==> config.mk <==
export PLATFORM = ihp-sg13g2
export DESIGN_NAME = ufm_stream_seq
export DESIGN_NICKNAME = d
export VERILOG_FILES = /design/src/rtl/ufm_pkg.sv /design/src/rtl/ufm_pause_timer.sv /design/src/rtl/ufm_stream_seq.sv
export SDC_FILE = /design/constraint.sdc
export NUM_CORES = 1
export LEC_CHECK = 0
export BUFFER_PORTS_ARGS = -buffer_cell sg13g2_buf_2
export CAP_MARGIN = 10
export CORE_MARGIN = 25
export CORE_UTILIZATION = 55
export DETAILED_ROUTE_END_ITERATION = 8
export PLACE_DENSITY = 0.76
export SLEW_MARGIN = 20
export SYNTH_ARGS = -nofsm -noshare
export SYNTH_HDL_FRONTEND = slang
export SYNTH_SLANG_ARGS = --single-unit
==> constraint.sdc <==
create_clock -name clk -period 4.22 [get_ports clk]
set_input_delay 0.633 -clock clk [delete_from_list [all_inputs] [get_ports clk]]
set_output_delay 0.633 -clock clk [all_outputs]
set_load 0.03 [all_outputs]
==> src/rtl/ufm_pkg.sv <==
// Shared definitions for the UFM streaming blocks: address geometry, sequencer
// state encoding and an oscillator-frequency to cycle-count helper.
package ufm_pkg;

    localparam int UFM_ADDR_W      = 15;
    localparam int UFM_PAGE_BYTES  = 16;
    localparam int UFM_SPACE_BYTES = 1 << UFM_ADDR_W;

    typedef enum logic [2:0] {
        ST_IDLE  = 3'd0,
        ST_FETCH = 3'd1,
        ST_SEND  = 3'd2,
        ST_PAUSE = 3'd3,
        ST_DRAIN = 3'd4
    } seq_state_e;

    // Cycles of a clock at freq_khz spanning period_us microseconds.
    function automatic logic [31:0] osch_cycles(input int unsigned freq_khz,
                                                input int unsigned period_us);
        logic [63:0] prod;
        prod = (64'(freq_khz) * 64'(period_us)) / 64'd1000;
        return prod[31:0];
    endfunction

endpackage

==> src/rtl/ufm_pause_timer.sv <==
// Loadable 32-bit down-counter; expired_o is high while the count sits at zero.
module ufm_pause_timer #(
    parameter int CNT_W = 32
) (
    input  logic             clk,
    input  logic             rst,
    input  logic             load_i,
    input  logic [CNT_W-1:0] load_val_i,
    input  logic             en_i,
    output logic             expired_o
);

    logic [CNT_W-1:0] cnt_q, cnt_d;

    always_comb begin
        cnt_d = cnt_q;
        if (load_i) begin
            cnt_d = load_val_i;
        end else if (en_i && (cnt_q != '0)) begin
            cnt_d = cnt_q - 1'b1;
        end
    end

    always_ff @(posedge clk or negedge rst) begin
        if (!rst) begin
            cnt_q <= '0;
        end else begin
            cnt_q <= cnt_d;
        end
    end

    assign expired_o = (cnt_q == '0);

endmodule

==> src/rtl/ufm_stream_seq.sv <==
// Streams bytes from a selectable UFM address window to a valid/ready byte sink,
// one-shot or looping with a timed pause between passes.
//  state | meaning
//  IDLE  | waiting for start
//  FETCH | read request outstanding (rd_en high)
//  SEND  | byte presented to sink
//  PAUSE | idle gap between loop passes
//  DRAIN | abort seen mid-read; swallowing the pending reader byte
module ufm_stream_seq
    import ufm_pkg::*;
#(
    parameter int                         NUM_REGIONS   = 2,
    parameter int                         REGION_W      = (NUM_REGIONS > 1) ? $clog2(NUM_REGIONS) : 1,
    parameter logic [15*NUM_REGIONS-1:0]  REGION_STARTS = {15'd32672, 15'd0},
    parameter logic [16*NUM_REGIONS-1:0]  REGION_SIZES  = {16'd64, 16'd16},
    parameter int unsigned                PAUSE_CYCLES  = osch_cycles(24180, 500000)
) (
    input  logic                  clk,
    input  logic                  rst,
    input  logic                  start,
    input  logic                  abort,
    input  logic [REGION_W-1:0]   region_sel,
    input  logic                  loop_en,
    output logic [UFM_ADDR_W-1:0] rd_addr,
    output logic                  rd_en,
    input  logic [7:0]            rd_data,
    input  logic                  rd_valid,
    output logic [7:0]            snk_data,
    output logic                  snk_valid,
    input  logic                  snk_ready,
    output logic                  busy,
    output logic                  done
);

    logic [UFM_ADDR_W-1:0] start_tbl [NUM_REGIONS];
    logic [15:0]           size_tbl  [NUM_REGIONS];

    for (genvar g = 0; g < NUM_REGIONS; g++) begin : g_region
        assign start_tbl[g] = REGION_STARTS[15*g +: 15];
        assign size_tbl[g]  = REGION_SIZES[16*g +: 16];
        if (int'(REGION_STARTS[15*g +: 15]) + int'(REGION_SIZES[16*g +: 16]) > UFM_SPACE_BYTES) begin : g_bad
            $error("ufm_stream_seq: region %0d runs past the end of the UFM address space", g);
        end
    end

    seq_state_e            state_q, state_d;
    logic [UFM_ADDR_W-1:0] base_q, base_d;
    logic [UFM_ADDR_W-1:0] addr_q, addr_d;
    logic [15:0]           size_q, size_d;
    logic [15:0]           remain_q, remain_d;
    logic [7:0]            data_q, data_d;
    logic                  done_q, done_d;
    logic                  tmr_load, tmr_expired;
    logic                  sel_ok;
    logic [REGION_W-1:0]   sel_idx;

    // Out-of-range selects are masked to 0 so the table is never indexed past its end.
    assign sel_ok  = (32'(region_sel) < 32'(NUM_REGIONS));
    assign sel_idx = sel_ok ? region_sel : '0;

    ufm_pause_timer #(.CNT_W(32)) u_pause (
        .clk        (clk),
        .rst        (rst),
        .load_i     (tmr_load),
        .load_val_i (32'(PAUSE_CYCLES)),
        .en_i       (state_q == ST_PAUSE),
        .expired_o  (tmr_expired)
    );

    always_comb begin
        state_d  = state_q;
        base_d   = base_q;
        addr_d   = addr_q;
        size_d   = size_q;
        remain_d = remain_q;
        data_d   = data_q;
        done_d   = 1'b0;
        tmr_load = 1'b0;
        unique case (state_q)
            ST_IDLE: begin
                if (abort) begin
                    done_d = 1'b1;
                end else if (start && sel_ok) begin
                    base_d   = start_tbl[sel_idx];
                    addr_d   = start_tbl[sel_idx];
                    size_d   = size_tbl[sel_idx];
                    remain_d = size_tbl[sel_idx];
                    if (size_tbl[sel_idx] == 16'd0) begin
                        done_d = 1'b1;
                    end else begin
                        state_d = ST_FETCH;
                    end
                end
            end
            ST_FETCH: begin
                // A byte landing in the abort cycle completes the read, so no drain is needed.
                if (abort) begin
                    if (rd_valid) begin
                        state_d = ST_IDLE;
                        done_d  = 1'b1;
                    end else begin
                        state_d = ST_DRAIN;
                    end
                end else if (rd_valid) begin
                    data_d  = rd_data;
                    state_d = ST_SEND;
                end
            end
            ST_SEND: begin
                if (abort) begin
                    state_d = ST_IDLE;
                    done_d  = 1'b1;
                end else if (snk_ready) begin
                    remain_d = remain_q - 16'd1;
                    if (remain_q == 16'd1) begin
                        addr_d = base_q;
                        if (loop_en) begin
                            remain_d = size_q;
                            tmr_load = 1'b1;
                            state_d  = ST_PAUSE;
                        end else begin
                            state_d = ST_IDLE;
                            done_d  = 1'b1;
                        end
                    end else begin
                        addr_d  = addr_q + 1'b1;
                        state_d = ST_FETCH;
                    end
                end
            end
            ST_PAUSE: begin
                if (abort) begin
                    state_d = ST_IDLE;
                    done_d  = 1'b1;
                end else if (tmr_expired) begin
                    state_d = ST_FETCH;
                end
            end
            ST_DRAIN: begin
                if (rd_valid) begin
                    state_d = ST_IDLE;
                    done_d  = 1'b1;
                end
            end
            default: state_d = ST_IDLE;
        endcase
    end

    always_ff @(posedge clk or negedge rst) begin
        if (!rst) begin
            state_q  <= ST_IDLE;
            base_q   <= '0;
            addr_q   <= '0;
            size_q   <= '0;
            remain_q <= '0;
            data_q   <= '0;
            done_q   <= 1'b0;
        end else begin
            state_q  <= state_d;
            base_q   <= base_d;
            addr_q   <= addr_d;
            size_q   <= size_d;
            remain_q <= remain_d;
            data_q   <= data_d;
            done_q   <= done_d;
        end
    end

    assign rd_addr   = addr_q;
    assign rd_en     = (state_q == ST_FETCH);
    assign snk_data  = data_q;
    assign snk_valid = (state_q == ST_SEND);
    assign busy      = (state_q != ST_IDLE);
    assign done      = done_q;

endmodule

# After elaboration in Yosys (flattened, before gate mapping)
# Index checks and enable logic that the tools add are counted.
# W data, S select, Z words.
# word_totals
ff_bits,106
in_bits,16
output_inout_bits,27
wordCells,91
# classes
n_addsub,3
n_lt_le_gt_ge,1
n_eq_ne,14
muxes,51
bitwise,2
n_reduce_logical,12
# ops
cell,count
$mux W16,8
$mux W15,8
$mux W32,2
$mux W3,12
$logic_not A32 Y1,1
$pmux W16 S2,1
$reduce_bool A32 Y1,1
$sub A32 B1 Y32 const B,1
$pmux W15 S2,1
$eq A16 B1 Y1 const B,1
$logic_not A16 Y1,1
$sub A16 B1 Y16 const B,1
$add A15 B1 Y15 const B,1
$mux W1,15
$pmux W3 S5,1
$ne A2 B2 Y1 const B,5
$mux W7,1
$reduce_and A7 Y1,1
$eq A3 B2 Y1 const B,2
$ne A3 B2 Y1 const B,2
$reduce_and A3 Y1,2
$pmux W1 S5,1
$reduce_and A5 Y1,1
$reduce_bool A2 Y1,2
11 further kinds,11

# Depth between registers and ports, before layout
# Gate-level depths: netlist of run 1.
# depth
depth_word,9
ltp_mapped,11
ltp_nobuf,6

# Modules after synthesis
# A second synthesis of run 1 with hierarchy kept.
# unflattened
cells_unflattened,534
area_unflattened_um2,8287.4
# by_module_without_submodules
mod,instances,cells_each,area_per_inst_um2,seq_area_each_um2
ufm_stream_seq,1,274,4525.0,2204.5
ufm_pause_timer,1,260,3762.5,1567.6

# Worst setup path before layout of run 1
# OpenSTA, ideal clock, no wires.
# synth_path
path_kind,input to register
from,input abort
to,"register addr_q[10], in the netlist rd_addr[10]"
setup_ps,128
arrival_time_ps,1676
t_required_ps,4092
setup_slack_ps,2416
stages,8
n_path_buf,2
cell_sequence,buf_1 > nor3_2 > and4_1 > buf_1 > nor2b_1 > nand3_1 > xor2_1 > o21ai_1
# synth_via
elab_chain_len,2
elab_cells_between_ends,3
cone_classes,eq/ne (2); reduce/logical (1)
# synth_rtl
element,line_no,source
"start, declared",ufm_stream_seq.sv:21,"input logic abort,"
$ne A2 B2 Y1 (no line),n/a,
$reduce_and A5 Y1 (no line) (*),n/a,
"end signal, assigned",ufm_stream_seq.sv:161,addr_q <= addr_d;
"end, declared",ufm_stream_seq.sv:48,"logic [UFM_ADDR_W-1:0] addr_q, addr_d;"
# Mark *: on every way between the ends. The rest lies on a longest branch, timed or not.
# A chain may end at the register's enable or synchronous reset.

# Final worst setup path of run 1
# layout_path
from,register u_pause.cnt_q[23]
to,register u_pause.cnt_q[19]
# layout_via
elab_chain_len,3
# layout_rtl
element,line_no,source
"start, declared",ufm_pause_timer.sv:13,"logic [CNT_W-1:0] cnt_q, cnt_d;"
"start signal, assigned",ufm_pause_timer.sv:28,cnt_q <= cnt_d;
$reduce_bool A32 Y1,ufm_pause_timer.sv:19,end else if (en_i && (cnt_q != '0)) begin
$logic_and A1 B1 Y1,ufm_pause_timer.sv:19,
$reduce_bool A2 Y1 (no line),n/a,
# Every way passes these cells.

==> results of run 1 <==
-- kinds of logic after synthesis --
logic type,count (synthesis),share of synthesized area [%]
mux,15,3.62
xor+xnor,14,2.70
flops,77,50.1
buf+inv,59,6.22
compound gates,110,14.5
simple gates,191,22.8
-- state kept, by name, indices dropped and copies added, names as in the netlist --
| name | cells |
|---|---|
| base_q | 1 |
| size_q | 1 |
| snk_data | 8 |
| rd_addr | 15 |
| u_pause.cnt_q | 32 |
| state_q | 3 |
| done | 1 |
| remain_q | 16 |
-- metal layers --
layer / track usage, % / vias to the layer above
Metal1: - / 1804
Metal2: 16.3 / 1558
Metal3: 10.3 / 66
Metal4: 0 / 0
Metal5: 0 / -
-- final cells by class --
| type | instances | area (um^2) |
|---|---|---|
| Clock inverter | 3 | 16.3 |
| Timing Repair Buffer | 73 | 606 |
| Multi-Input combinational cell | 330 | 3280 |
| Fill cell | 680 | 4930 |
| Clock buffer | 17 | 392 |
| Inverter | 32 | 174 |
| Sequential cell | 77 | 3770 |
-- final timing paths --
kind	end	start	cells past startpoint	slack [ps]
setup / recovery	u_pause.cnt_q[19]	u_pause.cnt_q[23]	8	2220
hold / removal	u_pause.cnt_q[31]	u_pause.cnt_q[31]	2	280
setup reg to reg	u_pause.cnt_q[19]	u_pause.cnt_q[23]	8	2220
hold reg to reg	u_pause.cnt_q[31]	u_pause.cnt_q[31]	2	280
max in group asynchronous	rd_addr[8]	rst	5	2730
min in group asynchronous	u_pause.cnt_q[2]	rst	1	500
-- power breakdown --
part	switching (mW)	total (mW)	internal, mW
clock	0.187	0.474	0.287
sequential	0.124	1.39	1.27
combinational	0.395	0.635	0.239
total	0.706	2.50	1.79
-- placed cells by master, fill, tap and decap left out, types with 3 or more instances in the layout --
cell       n
a22oi_1    5
or4_1      3
nor4_1    13
a221oi_1   6
or2_1     12
nand2b_1   4
nand2_1   47
or3_1      3
a21o_1    10
inv_1     35
dfrbpq_1  77
nand3b_1   3
buf_1     31
nor2b_1    8
o21ai_1   63
a21oi_2    3
buf_2     42
xnor2_1    5
nand3_1   20
and2_1    13
and4_1     3
xor2_1     9
buf_8     16
nor2_1    31
nand4_1    8
and3_1     3
mux2_1    15
a21oi_1   23
nor3_1    17
-- per-stage QoR --
stage	cell area [um^2]	hold slack [ps]	setup WS (ps)	total power, mW
3_3_place_gp	7840	279	2210	2.01
6_report	8240	279	2220	2.50
5_1_grt	8240	298	1960	2.63
4_1_cts	8240	282	2200	2.52
2_1_floorplan	7520	259	2420	1.84
3_5_place_dp	7840	271	2130	2.04
-- worst max-delay path: stages, from the launching register on --
cell,delay [ps]
dfrbpq_1,200
nor4_1,380
nand3b_1,350
and2_1,170
a221oi_1,220
buf_1,220
buf_1,170
a21oi_1,50
mux2_1,110
==> run summary, run 1 <==
Root Buffer -> buf_4
peak supply drop -> 5730 uV
warnings from Yosys -> 1
die area -> 27900 um^2
min cycle time layout -> 2000 ps
RSZ-0062 raised after global routing -> false
Vert. Die Dim -> 167 um
final net count -> 547
share of post-route cells with drive strength above 1 -> 12.2%
syn avg cell area -> 16.1 um^2
setup_tns -> 0 ps
fmax -> 0.501 GHz
CTS Buf Count -> 17
Clock Latency Late Sink -> 330 ps
Synth top cells by count -> 77 x dfrbpq_1, 63 x o21ai_1, 47 x nand2_1, 32 x inv_1, 31 x nor2_1
most area-hungry cell type in the Yosys netlist -> dfrbpq_1
Setup-failing EPs final -> 0
Routed Wire Length -> 13.1 mm
number of max-cap violations -> 0
Clock transition at path regs -> 30 ps
Synth top area share -> 50.1%
CTS tree -> done
Synth cell types -> 33
CP endpoint kind -> register
Worst Setup Start Kind -> register
top post-synthesis cells by area -> dfrbpq_1 50%, o21ai_1 7.6%, nand2_1 4.5%, mux2_1 3.6%, nor2_1 3.0%
drt pass-1 iters -> 4
Clock Path Buffers -> 2
worst min-delay path class -> reg2reg
Cell Area, Synth -> 7520 um^2
diode count -> 0
Cell Pwr Density -> 303 nW/um^2
final slew viol count -> 0
Via-to-Cell Ratio -> 6.44
Well Taps -> 0
Final GP Congestion -> 0.525
wire per inst -> 24.6 um
WL Metal3 -> 5.94 mm
worst rel slew slack -> 83.8%
worst-path fanout max -> 7
Top FF cell, synth -> dfrbpq_1
I/O pins -> 43
most common cell in the synthesized netlist -> dfrbpq_1
CTS hold repair buffers -> 0
DRC viols -> 0
Initial Util -> 57.1%
clock skew -> 4.74 ps
die width -> 167 um
DP HPWL -> 9.98 mm
Final Non-Filler Cells -> 532
H-tree depth -> 4
Core Region -> 13200 um^2
gr usage total -> 6.49%
syn_nets -> 482
Seq/Total Area, Yosys -> 50.1%
WL Metal4 -> 299 um
Clock Sink Count -> 77
GRT overflow -> 0
DR vias -> 3428
Worst-Margin Slew -> 406 ps
crit path kind -> reg2reg
largest net degree at the start of global routing -> 17
row count -> 30
area delta synth->final -> 9.57%
failing checks -> fanout limit
Synth Register Bits -> 77
initial antenna violation count -> 0
Synth Instances -> 466
number of DRC markers in iteration 0 -> 233
port bufs -> 42
final hold viol count -> 0
Worst Path Arrival -> 2210 ps
DRT antenna net count -> 0
vias in the first global route -> 3496
CTS resizes -> 0
uppermost layer routed -> Metal4
DP Cell Count -> 512
post-CTS setup buffer count -> 0
status -> finished with violations
first-pass GRT wire length -> 21.5 mm
max-fanout violation count -> 1
Worst Path Required -> 4430 ps
Period Utilization, post-route -> 47.3%
LEAKAGE -> 352 nW
wire length on Metal2 -> 6.84 mm
Final Core Density -> 62.6%
Power figures use the tool's default switching activity.
==> run 2, diff against run 1 <==
ABC_AREA = 1   (was not set)
CORE_UTILIZATION = 54   (was 55)
PLACE_DENSITY = 0.77   (was 0.76)
clock period = 1.81 ns   (was 4.22 ns; I/O delays follow)
==> run 2 against run 1 <==
Against the previous run:
- the flow still finishes with violations (fanout limit)
- critical path depth up 7
- routed wire length up 12%
- worst hold slack worse by 150 ps
- core utilization up 1.4 points
- worst setup slack worse by 2200 ps
- clock skew down 1.2 ps
- fmax up 11%
- critical path type unchanged
==> run summary, run 2 <==
peak supply drop -> 7410 uV (+29%)
warnings from Yosys -> 1 (unchanged)
LEAKAGE -> 371 nW (+5.6%)
Final GP Congestion -> 0.510 (-2.9%)
first-pass GRT wire length -> 24.0 mm (+12%)
worst-path fanout max -> 6 (-1)
share of post-route cells with drive strength above 1 -> 16.6% (+4.4 points)
Synth top cells by count -> 109 x nand2_1, 77 x dfrbpq_1, 65 x nand3_1, 52 x inv_1, 42 x o21ai_1
DRT antenna net count -> 0 (unchanged)
Clock transition at path regs -> 30 ps (about the same)
most area-hungry cell type in the Yosys netlist -> dfrbpq_1
syn_nets -> 552 (+15%)
DP HPWL -> 11.0 mm (+10%)
Clock Sink Count -> 77 (unchanged)
max-fanout violation count -> 1 (unchanged)
Hold WS -> 129 ps (-150 ps)
Via-to-Cell Ratio -> 6.12 (-5.0%)
Worst Path Arrival -> 2020 ps (-190 ps)
Seq/Total Area, Yosys -> 48.1% (-2.1 points)
final net count -> 665 (+22%)
port bufs -> 42 (unchanged)
CTS tree -> done
commonest non-fill, non-tap cell in the layout -> nand2_1
Routed Wire Length -> 14.6 mm (+12%)
worst min-delay path class -> in2reg
CTS Buf Count -> 17 (unchanged)
CP max stage delay -> 200 ps (-180 ps)
area delta synth->final -> 14.7%
min cycle time layout -> 1810 ps (-192 ps)
vias in the first global route -> 3870 (+11%)
Well Taps -> 0 (unchanged)
Top FF cell, synth -> dfrbpq_1
Synth cell types -> 28 (-15%)
largest net degree at the start of global routing -> 17 (unchanged)
Synth Instances -> 536 (+15%)
die area -> 29100 um^2 (+4.3%)
Clock Path Buffers -> 2 (unchanged)
CP dominant cell by count -> nand3_1
Initial Util -> 55.8% (-1.3 points)
number of DRC markers in iteration 0 -> 329 (+41%)
Cell Area, Synth -> 7850 um^2 (+4.3%)
Period Utilization, post-route -> 99.7% (+52 points)
CP Buf/Inv Count -> 4 (+2)
Synth Register Bits -> 77 (unchanged)
crit path cell chain -> nor2_2 -> nand3_1 -> nor3_2 -> nand3_1 -> nor3_2 -> nand3_1 -> nor3_2 -> nand3_1 -> nand2_2 -> buf_1 -> buf_1 -> buf_1 -> buf_1 -> nand3_1 -> nand2_1
CP endpoint kind -> register
initial antenna violation count -> 0 (unchanged)
Synth top area share -> 48.1% (-2.1 points)
Worst-Margin Slew -> 436 ps (+30.2 ps)
Power, Total -> 6.90 mW (+180%)
clock skew -> 3.50 ps (-1.24 ps)
Vert. Die Dim -> 171 um (+2.1%)
I/O pins -> 43 (unchanged)
setup_tns -> 0 ps (unchanged)
gr usage total -> 7.09% (+0.60 points)
die width -> 171 um (+2.1%)
status -> finished with violations
DRC viols -> 0 (unchanged)
fmax -> 0.554 GHz (+11%)
drt pass-1 iters -> 5 (+1)
Root Buffer -> buf_4
most frequent cells in the layout -> 107 x nand2_1, 75 x dfrbpq_1, 65 x nand3_1
crit path kind -> reg2reg
GRT overflow -> 0 (unchanged)
Largest register FFs -> 32 (unchanged)
RSZ-0062 raised after global routing -> true
delay-heaviest family, CP -> simple AND/OR/NAND/NOR gates
Worst Setup Start Kind -> register
final hold viol count -> 0 (unchanged)
Cell Pwr Density -> 767 nW/um^2 (+150%)
DR vias -> 3980 (+16%)
Setup-failing EPs final -> 0 (unchanged)
Top reg by flops -> u_pause.cnt_q
final slew viol count -> 0 (unchanged)
Clock Latency Late Sink -> 330 ps (about the same)
wire per inst -> 22.5 um (-8.3%)
row count -> 31 (+3.3%)
H-tree depth -> 4 (unchanged)
top post-synthesis cells by area -> dfrbpq_1 48%, nand2_1 10%, nand3_1 7.5%, o21ai_1 4.9%, inv_1 3.6%
number of max-cap violations -> 0 (unchanged)
syn avg cell area -> 14.6 um^2 (-9.3%)
Core Region -> 14100 um^2 (+6.7%)
cell with the largest stage delay on the worst path -> dfrbpq_2
most common cell in the synthesized netlist -> nand2_1
CTS hold repair buffers -> 0 (unchanged)
diode count -> 0 (unchanged)
Worst Path Required -> 2030 ps (-2400 ps)
failing checks -> fanout limit
worst rel slew slack -> 82.6% (-1.2 points)
run 2: changes by cell type after synthesis, moves of 11 or more:
cell / delta
or2_1: -11
inv_1: +20
o21ai_1: -21
and2_1: -11
nand2_1: +62
nand3_1: +45
nand2_2: +23
run 2: cells by family after synthesis:
logic type	after synthesis	share of synthesized area (%)
XOR/XNOR	15	2.77
AO/OA/AOI/OAI	72	8.58
multiplexers	8	1.85
AND/OR/NAND/NOR	290	31.7
flip-flops	77	48.1
buffers and inverters	74	7.01
run 2: repair_timing:
| item | CTS | global route |
|---|---|---|
| pin swaps | 4 | 8 |
| setup buffers | 8 | 12 |
| endpoints found under the setup margin | 22 | 35 |
| gates resized for setup | 1 | 14 |
| gates cloned | 0 | 0 |
run 2: final cells by class:
class / instances / area (um^2)
inverters: 53 / 296
multi-input cells: 385 / 3560
fillers: 709 / 5060
clock inverters: 3 / 16.3
repair buffers: 115 / 962
clock buffers: 17 / 392
flip-flops and latches: 77 / 3780
run 2: metal layers:
metal	vias to the layer above	wire length [um]	global-route usage, %
Metal1	2051	-	-
Metal2	1757	7640	19.0
Metal3	168	6090	10.3
Metal4	4	901	0.0623
Metal5	-	18	0
run 2: power breakdown:
group	total [mW]	switching [mW]	internal [mW]
registers	3.63	0.375	3.25
clock network	1.11	0.443	0.670
logic	2.16	1.29	0.874
run 2: worst paths after layout:
kind / cells after the start / end / slack [ps] / start
min: 2 / snk_data[0] / 130 / rd_data[0]
min in group asynchronous: 1 / rd_addr[6] / 170 / rst
max in group asynchronous: 3 / u_pause.cnt_q[22] / 1100 / rst
max: 15 / u_pause.cnt_q[6] / 5 / u_pause.cnt_q[0]
min reg2reg: 2 / u_pause.cnt_q[31] / 280 / u_pause.cnt_q[31]
max reg2reg: 15 / u_pause.cnt_q[6] / 5 / u_pause.cnt_q[0]
run 2: per-stage QoR:
stage	utilization [%]	area, um^2	setup WS, ps	instances
5_1_grt	64.0	9000	-147	650
2_1_floorplan	-	7850	70.7	536
4_1_cts	63.0	8860	9.92	638
3_3_place_gp	59.6	8380	115	610
3_5_place_dp	59.6	8380	-4.47	610
6_report	64.0	9000	4.81	650
